==> src/rtl/tetris_pkg.sv <==
// Shared game-flow types and constants for the piece sequencer.
// Holds the FSM state enum, PS/2 scan codes, move step and grid size.
package tetris_pkg;

    typedef enum logic [2:0] {
        ST_FALL,
        ST_LOCK,
        ST_SCAN,
        ST_SETTLE,
        ST_DONE,
        ST_SPAWN,
        ST_GAME_OVER
    } state_t;

    localparam logic [7:0] KEY_UP    = 8'h75;
    localparam logic [7:0] KEY_DOWN  = 8'h72;
    localparam logic [7:0] KEY_LEFT  = 8'h6b;
    localparam logic [7:0] KEY_RIGHT = 8'h74;

    localparam int SIZE      = 16;
    localparam int GRID_ROWS = 30;
    localparam int NUM_TYPES = 11;

    // Line count reported to scoring saturates at 7 (3-bit field).
    function automatic logic [2:0] sat_inc(input logic [2:0] v);
        return (v == 3'd7) ? v : v + 3'd1;
    endfunction

endpackage

==> src/rtl/piece_sequencer_gravity_timer.sv <==
// Gravity tick generator: counts enabled clocks, pulses tick every TICK_PERIOD.
// Ports: iVGA_CLK, rst (sync high), en (count), clr (zero counter), tick (pulse).
module gravity_timer #(
    parameter int TICK_PERIOD = 10000000
) (
    input  logic iVGA_CLK,
    input  logic rst,
    input  logic en,
    input  logic clr,
    output logic tick
);

    localparam int W = (TICK_PERIOD > 1) ? $clog2(TICK_PERIOD) : 1;
    localparam logic [W-1:0] LAST = W'(TICK_PERIOD - 1);

    logic [W-1:0] cnt;

    assign tick = en && (cnt == LAST);

    always_ff @(posedge iVGA_CLK) begin
        if (rst || clr) begin
            cnt <= '0;
        end else if (en) begin
            cnt <= tick ? '0 : cnt + 1'b1;
        end
    end

endmodule

==> src/rtl/piece_sequencer.sv <==
// Falling-piece game-flow controller: one move per cycle, then lock/scan/score/spawn.
// Ports: iVGA_CLK, rst, key/rotate/LFSR/collision inputs; ref/type, pulses, score, game_over out.
module piece_sequencer
    import tetris_pkg::*;
#(
    parameter int SIZE_P      = SIZE,
    parameter int SPAWN_X     = 320,
    parameter int SPAWN_Y     = 0,
    parameter int TICK_PERIOD = 10000000,
    parameter int ROWS        = GRID_ROWS,
    parameter int N_TYPES     = NUM_TYPES
) (
    input  logic       iVGA_CLK,
    input  logic       rst,
    input  logic [7:0] key_in,
    input  logic       key_en,
    input  logic       rot_req,
    input  logic [3:0] rot_type,
    input  logic [12:0] rand_in,
    input  logic       stop_down,
    input  logic       stop_left,
    input  logic       stop_right,
    input  logic       stop_rotate,
    input  logic       row_full,
    output logic [9:0] ref_x,
    output logic [9:0] ref_y,
    output logic [3:0] block_type,
    output logic       rotate,
    output logic       lock,
    output logic [4:0] scan_row,
    output logic       shift_row,
    output logic [2:0] add_points,
    output logic       points_valid,
    output logic       game_over
);

    localparam logic [9:0] STEP = 10'(SIZE_P);
    localparam logic [9:0] SX   = 10'(SPAWN_X);
    localparam logic [9:0] SY   = 10'(SPAWN_Y);

    state_t     state, state_n;
    logic [9:0] x_n, y_n;
    logic [3:0] type_n;
    logic       rot_n;
    logic [4:0] scan_n;
    logic [2:0] lines, lines_n;
    logic       kv, kv_n;
    logic [7:0] kbuf, kbuf_n;
    logic       tick;

    gravity_timer #(
        .TICK_PERIOD(TICK_PERIOD)
    ) u_timer (
        .iVGA_CLK(iVGA_CLK),
        .rst     (rst),
        .en      (state == ST_FALL),
        .clr     (state == ST_SPAWN),
        .tick    (tick)
    );

    always_comb begin
        state_n = state;
        x_n     = ref_x;
        y_n     = ref_y;
        type_n  = block_type;
        rot_n   = 1'b0;
        scan_n  = scan_row;
        lines_n = lines;
        kv_n    = kv;
        kbuf_n  = kbuf;

        unique case (state)
            ST_FALL: begin
                if (tick) begin
                    if (stop_down) state_n = ST_LOCK;
                    else           y_n = ref_y + STEP;
                end else if (kv) begin
                    // A buffered key is consumed even when the move is blocked.
                    kv_n = 1'b0;
                    case (kbuf)
                        KEY_DOWN:  if (!stop_down)  y_n = ref_y + STEP;
                        KEY_LEFT:  if (!stop_left)  x_n = ref_x - STEP;
                        KEY_RIGHT: if (!stop_right) x_n = ref_x + STEP;
                        KEY_UP:    rot_n = 1'b1;
                        default:   ;
                    endcase
                end else if (rot_req && !stop_rotate) begin
                    type_n = rot_type;
                end
            end
            ST_LOCK: begin
                if (ref_y == SY) begin
                    state_n = ST_GAME_OVER;
                end else begin
                    scan_n  = 5'(ROWS - 1);
                    lines_n = '0;
                    state_n = ST_SCAN;
                end
            end
            ST_SCAN: begin
                if (row_full) begin
                    lines_n = sat_inc(lines);
                    state_n = ST_SETTLE;
                end else if (scan_row == '0) begin
                    state_n = ST_DONE;
                end else begin
                    scan_n = scan_row - 5'd1;
                end
            end
            // Grid is still shifting; row_full is stale for this cycle.
            ST_SETTLE: state_n = ST_SCAN;
            ST_DONE:   state_n = ST_SPAWN;
            ST_SPAWN: begin
                x_n     = SX;
                y_n     = SY;
                type_n  = 4'(rand_in % 13'(N_TYPES));
                kv_n    = 1'b0;
                state_n = ST_FALL;
            end
            ST_GAME_OVER: ;
            default: state_n = ST_FALL;
        endcase

        // Latest code wins, including over a same-cycle serve or spawn clear.
        if (key_en && state != ST_GAME_OVER) begin
            kv_n   = 1'b1;
            kbuf_n = key_in;
        end
    end

    always_ff @(posedge iVGA_CLK) begin
        if (rst) begin
            state      <= ST_FALL;
            ref_x      <= SX;
            ref_y      <= SY;
            block_type <= '0;
            rotate     <= 1'b0;
            scan_row   <= '0;
            lines      <= '0;
            kv         <= 1'b0;
            kbuf       <= '0;
        end else begin
            state      <= state_n;
            ref_x      <= x_n;
            ref_y      <= y_n;
            block_type <= type_n;
            rotate     <= rot_n;
            scan_row   <= scan_n;
            lines      <= lines_n;
            kv         <= kv_n;
            kbuf       <= kbuf_n;
        end
    end

    assign lock         = (state == ST_LOCK);
    assign shift_row    = (state == ST_SCAN) && row_full;
    assign points_valid = (state == ST_DONE) && (lines != '0);
    assign add_points   = points_valid ? lines : 3'd0;
    assign game_over    = (state == ST_GAME_OVER);

endmodule

==> config.mk <==
export PLATFORM = asap7
export DESIGN_NAME = piece_sequencer
export DESIGN_NICKNAME = d
export VERILOG_FILES = /design/src/rtl/tetris_pkg.sv /design/src/rtl/piece_sequencer_gravity_timer.sv /design/src/rtl/piece_sequencer.sv
export SDC_FILE = /design/constraint.sdc
export NUM_CORES = 1
export LEC_CHECK = 0
export BUFFER_PORTS_ARGS = -buffer_cell BUFx2_ASAP7_75t_R
export CORE_UTILIZATION = 50
export CORNER = TC
export DETAILED_ROUTE_END_ITERATION = 16
export PLACE_DENSITY_LB_ADDON = 0.12
export SYNTH_ARGS = -nofsm -noshare
export SYNTH_HDL_FRONTEND = slang
export SYNTH_SLANG_ARGS = --single-unit
==> constraint.sdc <==
# times in ps, capacitances in fF
create_clock -name iVGA_CLK -period 760 [get_ports iVGA_CLK]
set_clock_uncertainty 10 [all_clocks]
set_input_delay 38 -clock iVGA_CLK [delete_from_list [all_inputs] [get_ports iVGA_CLK]]
set_output_delay 38 -clock iVGA_CLK [all_outputs]
set_load 5 [all_outputs]
==> flow_summary.yaml, run 1 <==
outcome:
  outcome: "finished clean"
global_routing:
  grt-busiest-layer: "M2"
  grt_pass1_vias: 6279
  grtUsagem4_pct: 1.46
  grt_pass1_wl_um: 2810
  grt_use_total_pct: 9.73
  grt_max_degree: 24
  grt_overflow_total: 0
  grt_use_m3_pct: 20.5
  m2_usage_pct: 21.8
route:
  via_per_inst: 7.96
  drcViolationCount: 0
  routed_wl_um: 1730
  drt_iter0_drc: 161
  detail_route.wl_per_cell_um: 2.02
  postRouteAntennaNets: 0
  dr.pass1.iters: 4
  vias: 6825
sta:
  report.final.slew_viol_count: 0
  fin_crit_ps: 677
  tns_ps: 0
  post-route-period-util_pct: 89.1
  rsz0062_at_grt: "no"
  hold-worst-slack_ps: 4.01
  tightestPinTransition_ps: 147
  timing.slew.headroom_pct: 54.0
  layout_setup_ws_ps: 83.2
  clock.fmax_mhz: 1480
  finalSetupViolations: 0
  finalHoldViolCount: 0
synthesis:
  synthCells: 708
  synth_top_area_cell: "DFFHQNx1"
  yosysMostFrequentCell: "INVx1"
  yosysSeqAreaShare_pct: 21.9
  netlist_area_um2: 81.2
  async_flop_share_pct: 0
  synth_top_cells_by_area: "DFFHQNx1, OR3x1, NAND2x1"
  ys_ff_latch: 61
  synth.avg_cell_area_um2: 0.115
  synth_top_flop_cell: "DFFHQNx1"
  yosys_warnings: 1
  ys_top_cells_by_count: "INVx1, DFFHQNx1, OR3x1"
  synth_top_area_share_pct: 21.9
  ys_types: 46
critical_path:
  r2r-start: "u_timer.cnt[3]$_SDFFE_PP0P_"
  endpoint_kind: "flip-flop"
  crit_end: "block_type[1]$_SDFFE_PP0P_"
  cp_slowest_cell: "OR4x1"
  critical_path_peak_fanout: 16
  worstPathCellList: "BUFx2 > INVx2 > AND4x1 > NAND2x1 > AND3x1 > NAND2x1 > BUFx3 > NAND2x1 > AOI221x1 > OR4x1 > AND2x2 > OR4x1 > NAND2x1 > AO32x1 > OR3x1 > OA31x2 > OA31x2 > AND3x1 > OA211x2"
  startpoint: "rand_in[11]"
  crit_type: "input port to flip-flop"
  reg2regPathDepth: 10
  start_kind: "input port"
  cp_data_required_time_ps: 799
  critPathMostFrequentCell: "NAND2x1"
  critical_path_arrival_ps: 715
  critPathMaxStageDelay_ps: 64
  timing.rr.end: "u_timer.cnt[23]$_SDFFE_PP0P_"
  r2r_slack_ps: 233
placement:
  dp.cells: 834
  gp_congestion: 0.539
  hpwlAfterDp_um: 1300
  io_buffers: 62
  pre_cts_ws_ps: 23.7
clock_tree:
  cts_buffers: 9
  cts_setup_buffers: 0
  htree_levels: 3
  cts.sinks: 61
  clkLatencyLatePin_ps: 62
  cts-root-buf: "BUFx4"
  path_clk_slew_ps: 20
  cts_resized: 0
  cts_tree: "built"
  cts_buffer_depth: 2
finish:
  drive_above_1_share_pct: 34.4
  antenna_cells: 0
  finalNetCount: 797
  final_cells: 857
  area_delta_synth_final_pct: 9.51
floorplanning:
  ioPinCount: 71
  die_area_um2: 217
  fp-row-count: 46
  die_w_um: 14.7
  die_h_um: 14.7
  coreArea_um2: 158
  initial_core_util_pct: 51.5
power:
  clkPwrFrac_pct: 24.7
  peakVddDrop_mv: 1.38
  leakagePower_nw: 78.4
  seq_power_share_pct: 28.3
  p_sw_mw: 0.123
  p_comb_share_pct: 47.0
  p_int_mw: 0.221
  switching_share_pct: 35.8
  power_density_nw_per_um2: 3870
worst_hold_path:
  hold_class: "input port to flip-flop"
run:
  drv_cap: 0
-- state kept, by name, summed over array words and instances, names as in the netlist --
signal / cells
lines: 3
kv: 1
kbuf: 8
ref_y: 6
block_type: 4
scan_row: 5
ref_x: 6
u_timer.cnt: 24
rotate: 1
state: 3
-- layer usage --
metal  up-vias  wire (µm)
M5           0         54
M7           -          0
M3         411        889
M4          64        152
M2        3688        636
M1        2662          -
M6           0          0
-- critical path: cells and delay by family --
kind                   cells  cell delay [ps]
buffers and inverters      3              110
and+or+nand+nor           11              405
AOI/OAI and AO/OA          5              155
-- power groups by stage --
stage | combinational (mW) | clock [mW] | sequential [mW]
4_1_cts | 0.161 | 0.0859 | 0.0975
6_report | 0.162 | 0.0852 | 0.0975
3_5_place_dp | 0.160 | 0 | 0.101
3_3_place_gp | 0.159 | 0 | 0.101
2_1_floorplan | 0.145 | 0 | 0.101
5_1_grt | 0.169 | 0.0893 | 0.0975
-- what timing repair did --
item                                    in CTS  in global routing
endpoints found under the setup margin       0                  0
hold buffers                                 8                  0
hold endpoints to repair                     8                  0
-- kinds of logic after synthesis --
kind of cell | synth area share, %
simple gates | 35.3
compound gates | 30.8
buf+inv | 8.45
flops | 21.9
xor+xnor | 2.62
fa+ha+maj | 0.826
other cells | 0.0538
-- worst min-delay path by stage --
stage	endpoint	slack, ps	cells after the start	from
after floorplan	block_type[0]$_SDFFE_PP0P_	42	2	rand_in[0]
after global placement	u_timer.cnt[6]$_SDFFE_PP0P_	55	2	u_timer.cnt[6]$_SDFFE_PP0P_
after detailed placement	u_timer.cnt[6]$_SDFFE_PP0P_	56	2	u_timer.cnt[6]$_SDFFE_PP0P_
after CTS	state[0]$_SDFFE_PP0P_	3	3	stop_down
after global routing	state[0]$_SDFFE_PP0P_	3	3	stop_down
final	state[0]$_SDFFE_PP0P_	4	3	stop_down
-- stage by stage --
step / area [µm²] / power, mW / util (%)
2_1_floorplan: 81.5 / 0.246 / -
3_3_place_gp: 86.3 / 0.260 / 54.8
3_5_place_dp: 86.3 / 0.261 / 54.8
4_1_cts: 89.0 / 0.344 / 56.4
5_1_grt: 89.0 / 0.356 / 56.4
6_report: 89.0 / 0.344 / 56.4
-- final cells by class --
class / instances / area, µm²
fill: 878 / 68.6
multi-input combinational: 526 / 56.5
sequential: 61 / 17.8
timing repair buffer: 81 / 6.24
inverter: 74 / 3.30
tap: 92 / 2.68
clock buffer: 14 / 2.00
tie: 8 / 0.350
clock inverter: 1 / 0.0729
-- cells in the final DEF, fill, tap and decap left out, types with 19 or more instances in the layout --
cell type / Yosys / routed
OR3x1: 55 / 55
OR2x2: 19 / 19
INVx1: 70 / 70
AND3x1: 50 / 50
DFFHQNx1: 61 / 61
NAND2x1: 51 / 51
OA211x2: 27 / 27
OA21x2: 39 / 39
OR4x1: 35 / 35
AO21x1: 49 / 49
NOR2x1: 28 / 28
AND2x2: 35 / 35
BUFx2: 37 / 70
(Power assumes the default switching activity.)
==> run 2, diff against run 1 <==
--- a/config.mk
+++ b/config.mk
@@ -5,10 +5,12 @@
 export SDC_FILE = /design/constraint.sdc
 export NUM_CORES = 1
 export LEC_CHECK = 0
-export BUFFER_PORTS_ARGS = -buffer_cell BUFx2_ASAP7_75t_R
+export CELL_PAD_IN_SITES_DETAIL_PLACEMENT = 0
+export CELL_PAD_IN_SITES_GLOBAL_PLACEMENT = 1
 export CORE_UTILIZATION = 50
 export CORNER = TC
 export DETAILED_ROUTE_END_ITERATION = 16
+export DONT_BUFFER_PORTS = 1
 export PLACE_DENSITY_LB_ADDON = 0.12
 export SYNTH_ARGS = -nofsm -noshare
 export SYNTH_HDL_FRONTEND = slang
--- a/constraint.sdc
+++ b/constraint.sdc
@@ -3,4 +3,4 @@
 set_clock_uncertainty 10 [all_clocks]
 set_input_delay 38 -clock iVGA_CLK [delete_from_list [all_inputs] [get_ports iVGA_CLK]]
 set_output_delay 38 -clock iVGA_CLK [all_outputs]
-set_load 5 [all_outputs]
+set_load 1 [all_outputs]
==> run 2 against run 1 <==
Net effect: setup slack worse by 12 ps; via count decreased by 4.8%; highest routed layer unchanged; largest power group unchanged; first-iteration DRC count grew 22%; core utilization down 2.9 points; worst hold slack about the same; register-to-register slack barely moved; power shrank 7.1%; sequential share of layout area up 1.1 points; die area unchanged; critical path depth increased by 1; sequential cell count unchanged.
==> flow_summary.yaml, run 2 (synthesis gave the netlist of run 1 again) <==
sta:
  report.final.slew_viol_count: 0
  timing.slew.headroom_pct: 53.8
  fin_crit_ps: 689
  tns_ps: 0
  finalHoldViolCount: 0
  clock.fmax_mhz: 1450
  rsz0062_at_grt: "no"
  post-route-period-util_pct: 90.7
  tightestPinTransition_ps: 148
  hold-worst-slack_ps: 4.04
  finalSetupViolations: 0
global_routing:
  grt_max_degree: 24
  grt_use_m3_pct: 19.8
  grt_pass1_wl_um: 2690
  m2_usage_pct: 20.3
  grt_use_total_pct: 9.35
  grt-busiest-layer: "M2"
  grtUsagem4_pct: 2.24
  grt_pass1_vias: 5831
  grt_overflow_total: 0
floorplanning:
  die_h_um: 14.7
  coreArea_um2: 158
  initial_core_util_pct: 51.5
  ioPinCount: 71
  die_area_um2: 217
  die_w_um: 14.7
  fp-row-count: 46
clock_tree:
  cts_resized: 0
  cts_hold_buf: 25
  cts_setup_buffers: 0
  cts.sinks: 61
  htree_levels: 3
  path_clk_slew_ps: 20
  cts_buffers: 9
  cts-root-buf: "BUFx4"
  cts_tree: "built"
  clkLatencyLatePin_ps: 61
  cts_buffer_depth: 2
finish:
  mostFrequentLayoutCells: "INVx1, DFFHQNx1, OR3x1"
  finalNetCount: 744
  antenna_cells: 0
  layout_commonest_cell: "INVx1"
  final_cells: 805
  reg_top3: "u_timer.cnt (24), kbuf (8)"
  drive_above_1_share_pct: 29.6
  area_delta_synth_final_pct: 3.88
  largest_reg_flops: 24
  max_flop_register: "u_timer.cnt"
  fillerInstances: 858
  finish.instance_area_um2: 84.4
route:
  drt_iter0_drc: 196
  detail_route.wl_per_cell_um: 2.11
  drcViolationCount: 0
  postRouteAntennaNets: 0
  routed_wl_um: 1700
  via_per_inst: 8.07
  vias: 6500
  dr.pass1.iters: 6
critical_path:
  timing.rr.end: "u_timer.cnt[23]$_SDFFE_PP0P_"
  r2r-start: "u_timer.cnt[0]$_SDFFE_PP0P_"
  crit_end: "block_type[0]$_SDFFE_PP0P_"
  start_kind: "input port"
  cp_data_required_time_ps: 798
  reg2regPathDepth: 10
  crit_type: "input port to flip-flop"
  r2r_slack_ps: 233
  startpoint: "rand_in[12]"
  endpoint_kind: "flip-flop"
  critical_path_peak_fanout: 23
  critical_path_arrival_ps: 727
placement:
  dp.cells: 764
  gp_congestion: 0.535
  hpwlAfterDp_um: 1260
  io_buffers: 0
  placed_cell_area_um2: 80.9
power:
  leakagePower_nw: 71.8
  power_density_nw_per_um2: 3790
  peakVddDrop_mv: 1.14
run:
  drv_cap: 0
worst_hold_path:
  hp-start: "stop_down"
  hold_class: "input port to flip-flop"
outcome:
  outcome: "finished clean"
-- run 2: cell count changes in the layout (fill, tap and decap cells not counted) --
cell,before,now
BUFx10,2,1
BUFx2,70,29
BUFx24,1,0
BUFx3,8,3
BUFx6f,3,0
INVx3,1,0
-- run 2: worst min-delay path by stage --
stage / to / cells past startpoint / slack, ps
2_1_floorplan: block_type[0]$_SDFFE_PP0P_ / 2 / 42
3_3_place_gp: ref_y[8]$_SDFFE_PP0P_ / 1 / 28
3_5_place_dp: lines[1]$_SDFFE_PP0P_ / 1 / 27
4_1_cts: block_type[1]$_SDFFE_PP0P_ / 3 / 3
5_1_grt: block_type[1]$_SDFFE_PP0P_ / 3 / 0.5
6_report: state[0]$_SDFFE_PP0P_ / 3 / 4
-- run 2: final cells by class --
cell class	count	area [µm²]	share of cell area (%)
multi-input cells	526	56.5	67.0
flip-flops and latches	61	17.8	21.1
inverters	74	3.30	3.90
well taps	92	2.68	3.18
repair buffers	28	2.08	2.47
clock buffers	16	1.65	1.95
tie cells	8	0.350	0.415
-- run 2: worst max-delay path, stage by stage --
cell	delay (ps)
INVx1	27
OR3x1	38
AO22x1	38
AO22x1	53
OA211x2	52
OR3x1	35
AO211x2	26
AO21x1	48
OR3x1	38
AO21x1	25
AO32x1	53
BUFx3	35
OR3x1	30
AO21x1	24
AO33x2	44
OA31x2	35
XNOR2x1	22
BUFx2	20
AOI211x1	14
BUFx2	24
-- run 2: layer usage --
metal | vias up | wire [µm]
M3 | 408 | 862
M1 | 2555 | -
M5 | 0 | 61
M2 | 3479 | 614
M6 | 0 | 0
M4 | 58 | 164
M7 | - | 0
-- run 2: power by group --
| part | switching, mW | total, mW | internal [mW] |
|---|---|---|---|
| Combinational | 0.0799 | 0.153 | 0.0732 |
| Clock | 0.0327 | 0.0693 | 0.0366 |
| Sequential | 0.00132 | 0.0976 | 0.0963 |
-- run 2: metrics by stage --
step | util [%] | power [mW] | worst slack, ps
after floorplan | - | 0.244 | 77.1
after global placement | 51.3 | 0.248 | 49.0
after detailed placement | 51.3 | 0.249 | 41.4
after CTS | 53.5 | 0.320 | 83.3
after global routing | 53.5 | 0.331 | 54.6
final | 53.5 | 0.320 | 71.0
==> run 3, diff against run 2 <==
--- a/config.mk
+++ b/config.mk
@@ -5,8 +5,10 @@
 export SDC_FILE = /design/constraint.sdc
 export NUM_CORES = 1
 export LEC_CHECK = 0
+export ABC_AREA = 1
 export CELL_PAD_IN_SITES_DETAIL_PLACEMENT = 0
 export CELL_PAD_IN_SITES_GLOBAL_PLACEMENT = 1
+export CORE_ASPECT_RATIO = 1.4
 export CORE_UTILIZATION = 50
 export CORNER = TC
 export DETAILED_ROUTE_END_ITERATION = 16
==> run 3 against run 2 <==
Net effect: the flow now finishes with violations (setup timing); register-to-register slack improved by 84 ps; first-iteration DRC count fell by 64%; critical path depth rose by 16; clock-buffer cell count fell by 3; area after synthesis fell by 6.8%; largest power group unchanged; highest routed layer unchanged.
==> flow_summary.yaml, run 3 <==
outcome:
  outcome: "finished, violations left"
  violations: "setup timing"
sta:
  finalSetupViolations: 4
  report.final.slew_viol_count: 0
  fin_crit_ps: 772
  timing.slew.headroom_pct: 57.2
  layout_setup_ws_ps: -11.7
  post-route-period-util_pct: 102
  clock.fmax_mhz: 1300
  finalHoldViolCount: 0
  rsz0062_at_grt: "yes"
  tns_ps: -35.0
  tightestPinTransition_ps: 137
power:
  seq_power_share_pct: 11.2
  p_sw_mw: 0.442
  peakVddDrop_mv: 4.59
  p_comb_share_pct: 81.6
  power_density_nw_per_um2: 9650
  p_int_mw: 0.427
  leakagePower_nw: 79.1
  clkPwrFrac_pct: 7.2
  switching_share_pct: 50.8
floorplanning:
  die_w_um: 12.4
  die_area_um2: 205
  die_h_um: 16.6
  initial_core_util_pct: 51.0
  ioPinCount: 71
  coreArea_um2: 148
  fp-row-count: 53
run:
  drv_cap: 0
critical_path:
  cp_slowest_cell: "OAI21x1"
  r2r_slack_ps: 317
  cp_num_buf_inv: 7
  r2r-start: "u_timer.cnt[0]$_SDFFE_PP0P_"
  critPathMaxStageDelay_ps: 41
  critical_path_arrival_ps: 809
  reg2regPathDepth: 13
  endpoint_kind: "flip-flop"
  critPathTopFamily: "compound AO/OA/AOI/OAI gates"
  critical_path_peak_fanout: 6
  timing.rr.end: "u_timer.cnt[22]$_SDFFE_PP0P_"
  cp_data_required_time_ps: 797
  start_kind: "input port"
  crit_type: "input port to flip-flop"
  critPathMostFrequentCell: "OAI21x1"
clock_tree:
  cts-root-buf: "BUFx4"
  cts_buffer_depth: 2
  clkLatencyLatePin_ps: 62
  htree_levels: 3
  cts_tree: "built"
  cts_buffers: 9
  cts.sinks: 61
  path_clk_slew_ps: 20
global_routing:
  grt_pass1_wl_um: 2510
  grt_overflow_total: 0
  grt_max_degree: 22
  grt_pass1_vias: 5827
  grt_use_total_pct: 9.21
finish:
  drive_above_1_share_pct: 32.9
  largest_reg_flops: 24
  max_flop_register: "u_timer.cnt"
  fillerInstances: 870
  antenna_cells: 0
  reg_top3: "u_timer.cnt (24), kbuf (8)"
  layout_commonest_cell: "INVx1"
  area_delta_synth_final_pct: 18.9
  finalNetCount: 842
  mostFrequentLayoutCells: "INVx1, BUFx3, DFFHQNx1"
  utilization_pct: 60.7
synthesis:
  synth_top_area_share_pct: 23.5
  ys_ff_latch: 61
  async_flop_share_pct: 0
  synth.avg_cell_area_um2: 0.112
  ys_top_cells_by_count: "INVx1, DFFHQNx1, NAND2x1"
  synth_top_cells_by_area: "DFFHQNx1, AOI21x1, OAI21x1"
  netlist_area_um2: 75.7
  yosysSeqAreaShare_pct: 23.5
  ys_types: 38
  yosysMostFrequentCell: "INVx1"
  yosys_warnings: 1
  synthCells: 676
  synth_top_area_cell: "DFFHQNx1"
  synth_top_flop_cell: "DFFHQNx1"
route:
  drt_iter0_drc: 71
  detail_route.wl_per_cell_um: 1.65
  wl_m2_um: 469
  drcViolationCount: 0
  postRouteAntennaNets: 0
  wl_m4_um: 129
  routed_wl_um: 1510
  via_per_inst: 6.42
  dr.pass1.iters: 4
  m3_length_um: 857
  dr.max_layer_used: "M5"
  vias: 5878
worst_hold_path:
  hp-start: "key_in[4]"
  holdPathEnd: "kbuf[4]$_SDFFE_PP0P_"
  whs_path_depth: 2
  hold_class: "input port to flip-flop"
placement:
  hpwlAfterDp_um: 1250
  io_buffers: 0
  gp_congestion: 0.552
-- run 3: cell types whose count changed in the layout (fill, tap and decap cells not counted), moves of 12 or more --
cell | previous run | this run
BUFx3 | 3 | 84
INVx1 | 70 | 113
AOI21x1 | 10 | 52
OAI21x1 | 11 | 49
OR3x1 | 55 | 18
OR4x1 | 35 | 3
NOR2x1 | 28 | 56
BUFx2 | 29 | 49
AO21x1 | 49 | 30
OR2x2 | 19 | 0
AND4x1 | 18 | 6
OA21x2 | 39 | 27
-- run 3: logic make-up after synthesis --
family / Yosys count / share of synthesized area (%)
other: 1 / 0.0578
AO/OA/AOI/OAI: 189 / 28.2
buffers and inverters: 149 / 10.2
XOR/XNOR: 22 / 4.74
AND/OR/NAND/NOR: 252 / 32.7
adder cells (fa/ha/maj): 2 / 0.539
flip-flops: 61 / 23.5
-- run 3: layout make-up --
class | count | area, µm² | share of cell area (%)
Tap cell | 106 | 3.09 | 3.43
Inverter | 128 | 5.99 | 6.66
Clock buffer | 13 | 1.34 | 1.49
Multi-Input combinational cell | 465 | 50.4 | 56.0
Timing Repair Buffer | 133 | 11.0 | 12.2
Sequential cell | 61 | 17.8 | 19.8
Clock inverter | 1 | 0.0729 | 0.0810
Tie cell | 8 | 0.350 | 0.389
-- run 3: metrics by stage --
| stage | hold WS [ps] | instances | power [mW] | setup WS, ps | instance area (µm²) |
|---|---|---|---|---|---|
| 2_1_floorplan | 36.0 | 683 | 0.615 | -107 | 76.2 |
| 3_5_place_dp | 29.3 | 844 | 0.790 | -87.3 | 84.1 |
| 4_1_cts | 0.302 | 908 | 0.866 | -10.4 | 89.4 |
| 5_1_grt | 0.210 | 915 | 0.907 | -47.1 | 90.0 |
| 6_report | 3.05 | 915 | 0.869 | -11.7 | 90.0 |
| 3_3_place_gp | 28.8 | 844 | 0.782 | -82.2 | 84.1 |
-- run 3: what timing repair did --
| item | CTS | global route |
|---|---|---|
| hold buffers | 45 | 3 |
| setup buffers | 5 | 4 |
| pin swaps | 13 | 10 |
| endpoints found under the hold margin | 22 | 3 |
| gates resized for setup | 3 | 1 |
| endpoints found under the setup margin | 4 | 4 |
-- run 3: worst max-delay path by stage --
stage	startpoint	to	slack, ps	depth (start not counted)
after floorplan	rand_in[11]	block_type[2]$_SDFFE_PP0P_	-107	33
after global placement	rand_in[11]	block_type[0]$_SDFFE_PP0P_	-82	36
after detailed placement	rand_in[11]	block_type[0]$_SDFFE_PP0P_	-87	36
after CTS	rand_in[11]	block_type[0]$_SDFFE_PP0P_	-10	35
after global routing	rand_in[11]	block_type[0]$_SDFFE_PP0P_	-47	36
final	rand_in[11]	block_type[0]$_SDFFE_PP0P_	-12	36
-- run 3: layer usage --
layer,vias to the layer above,track usage [%]
M7,-,0
M6,0,0
M5,0,2.93
M4,56,3.25
M3,228,21.6
M2,3121,16.4
M1,2473,-
-- run 3: power groups by stage --
stage          clock, mW  combinational (mW)  sequential [mW]
2_1_floorplan          0               0.514            0.101
3_3_place_gp           0               0.681            0.101
3_5_place_dp           0               0.688            0.101
4_1_cts           0.0637               0.705           0.0974
5_1_grt           0.0672               0.742           0.0974
6_report          0.0625               0.709           0.0974
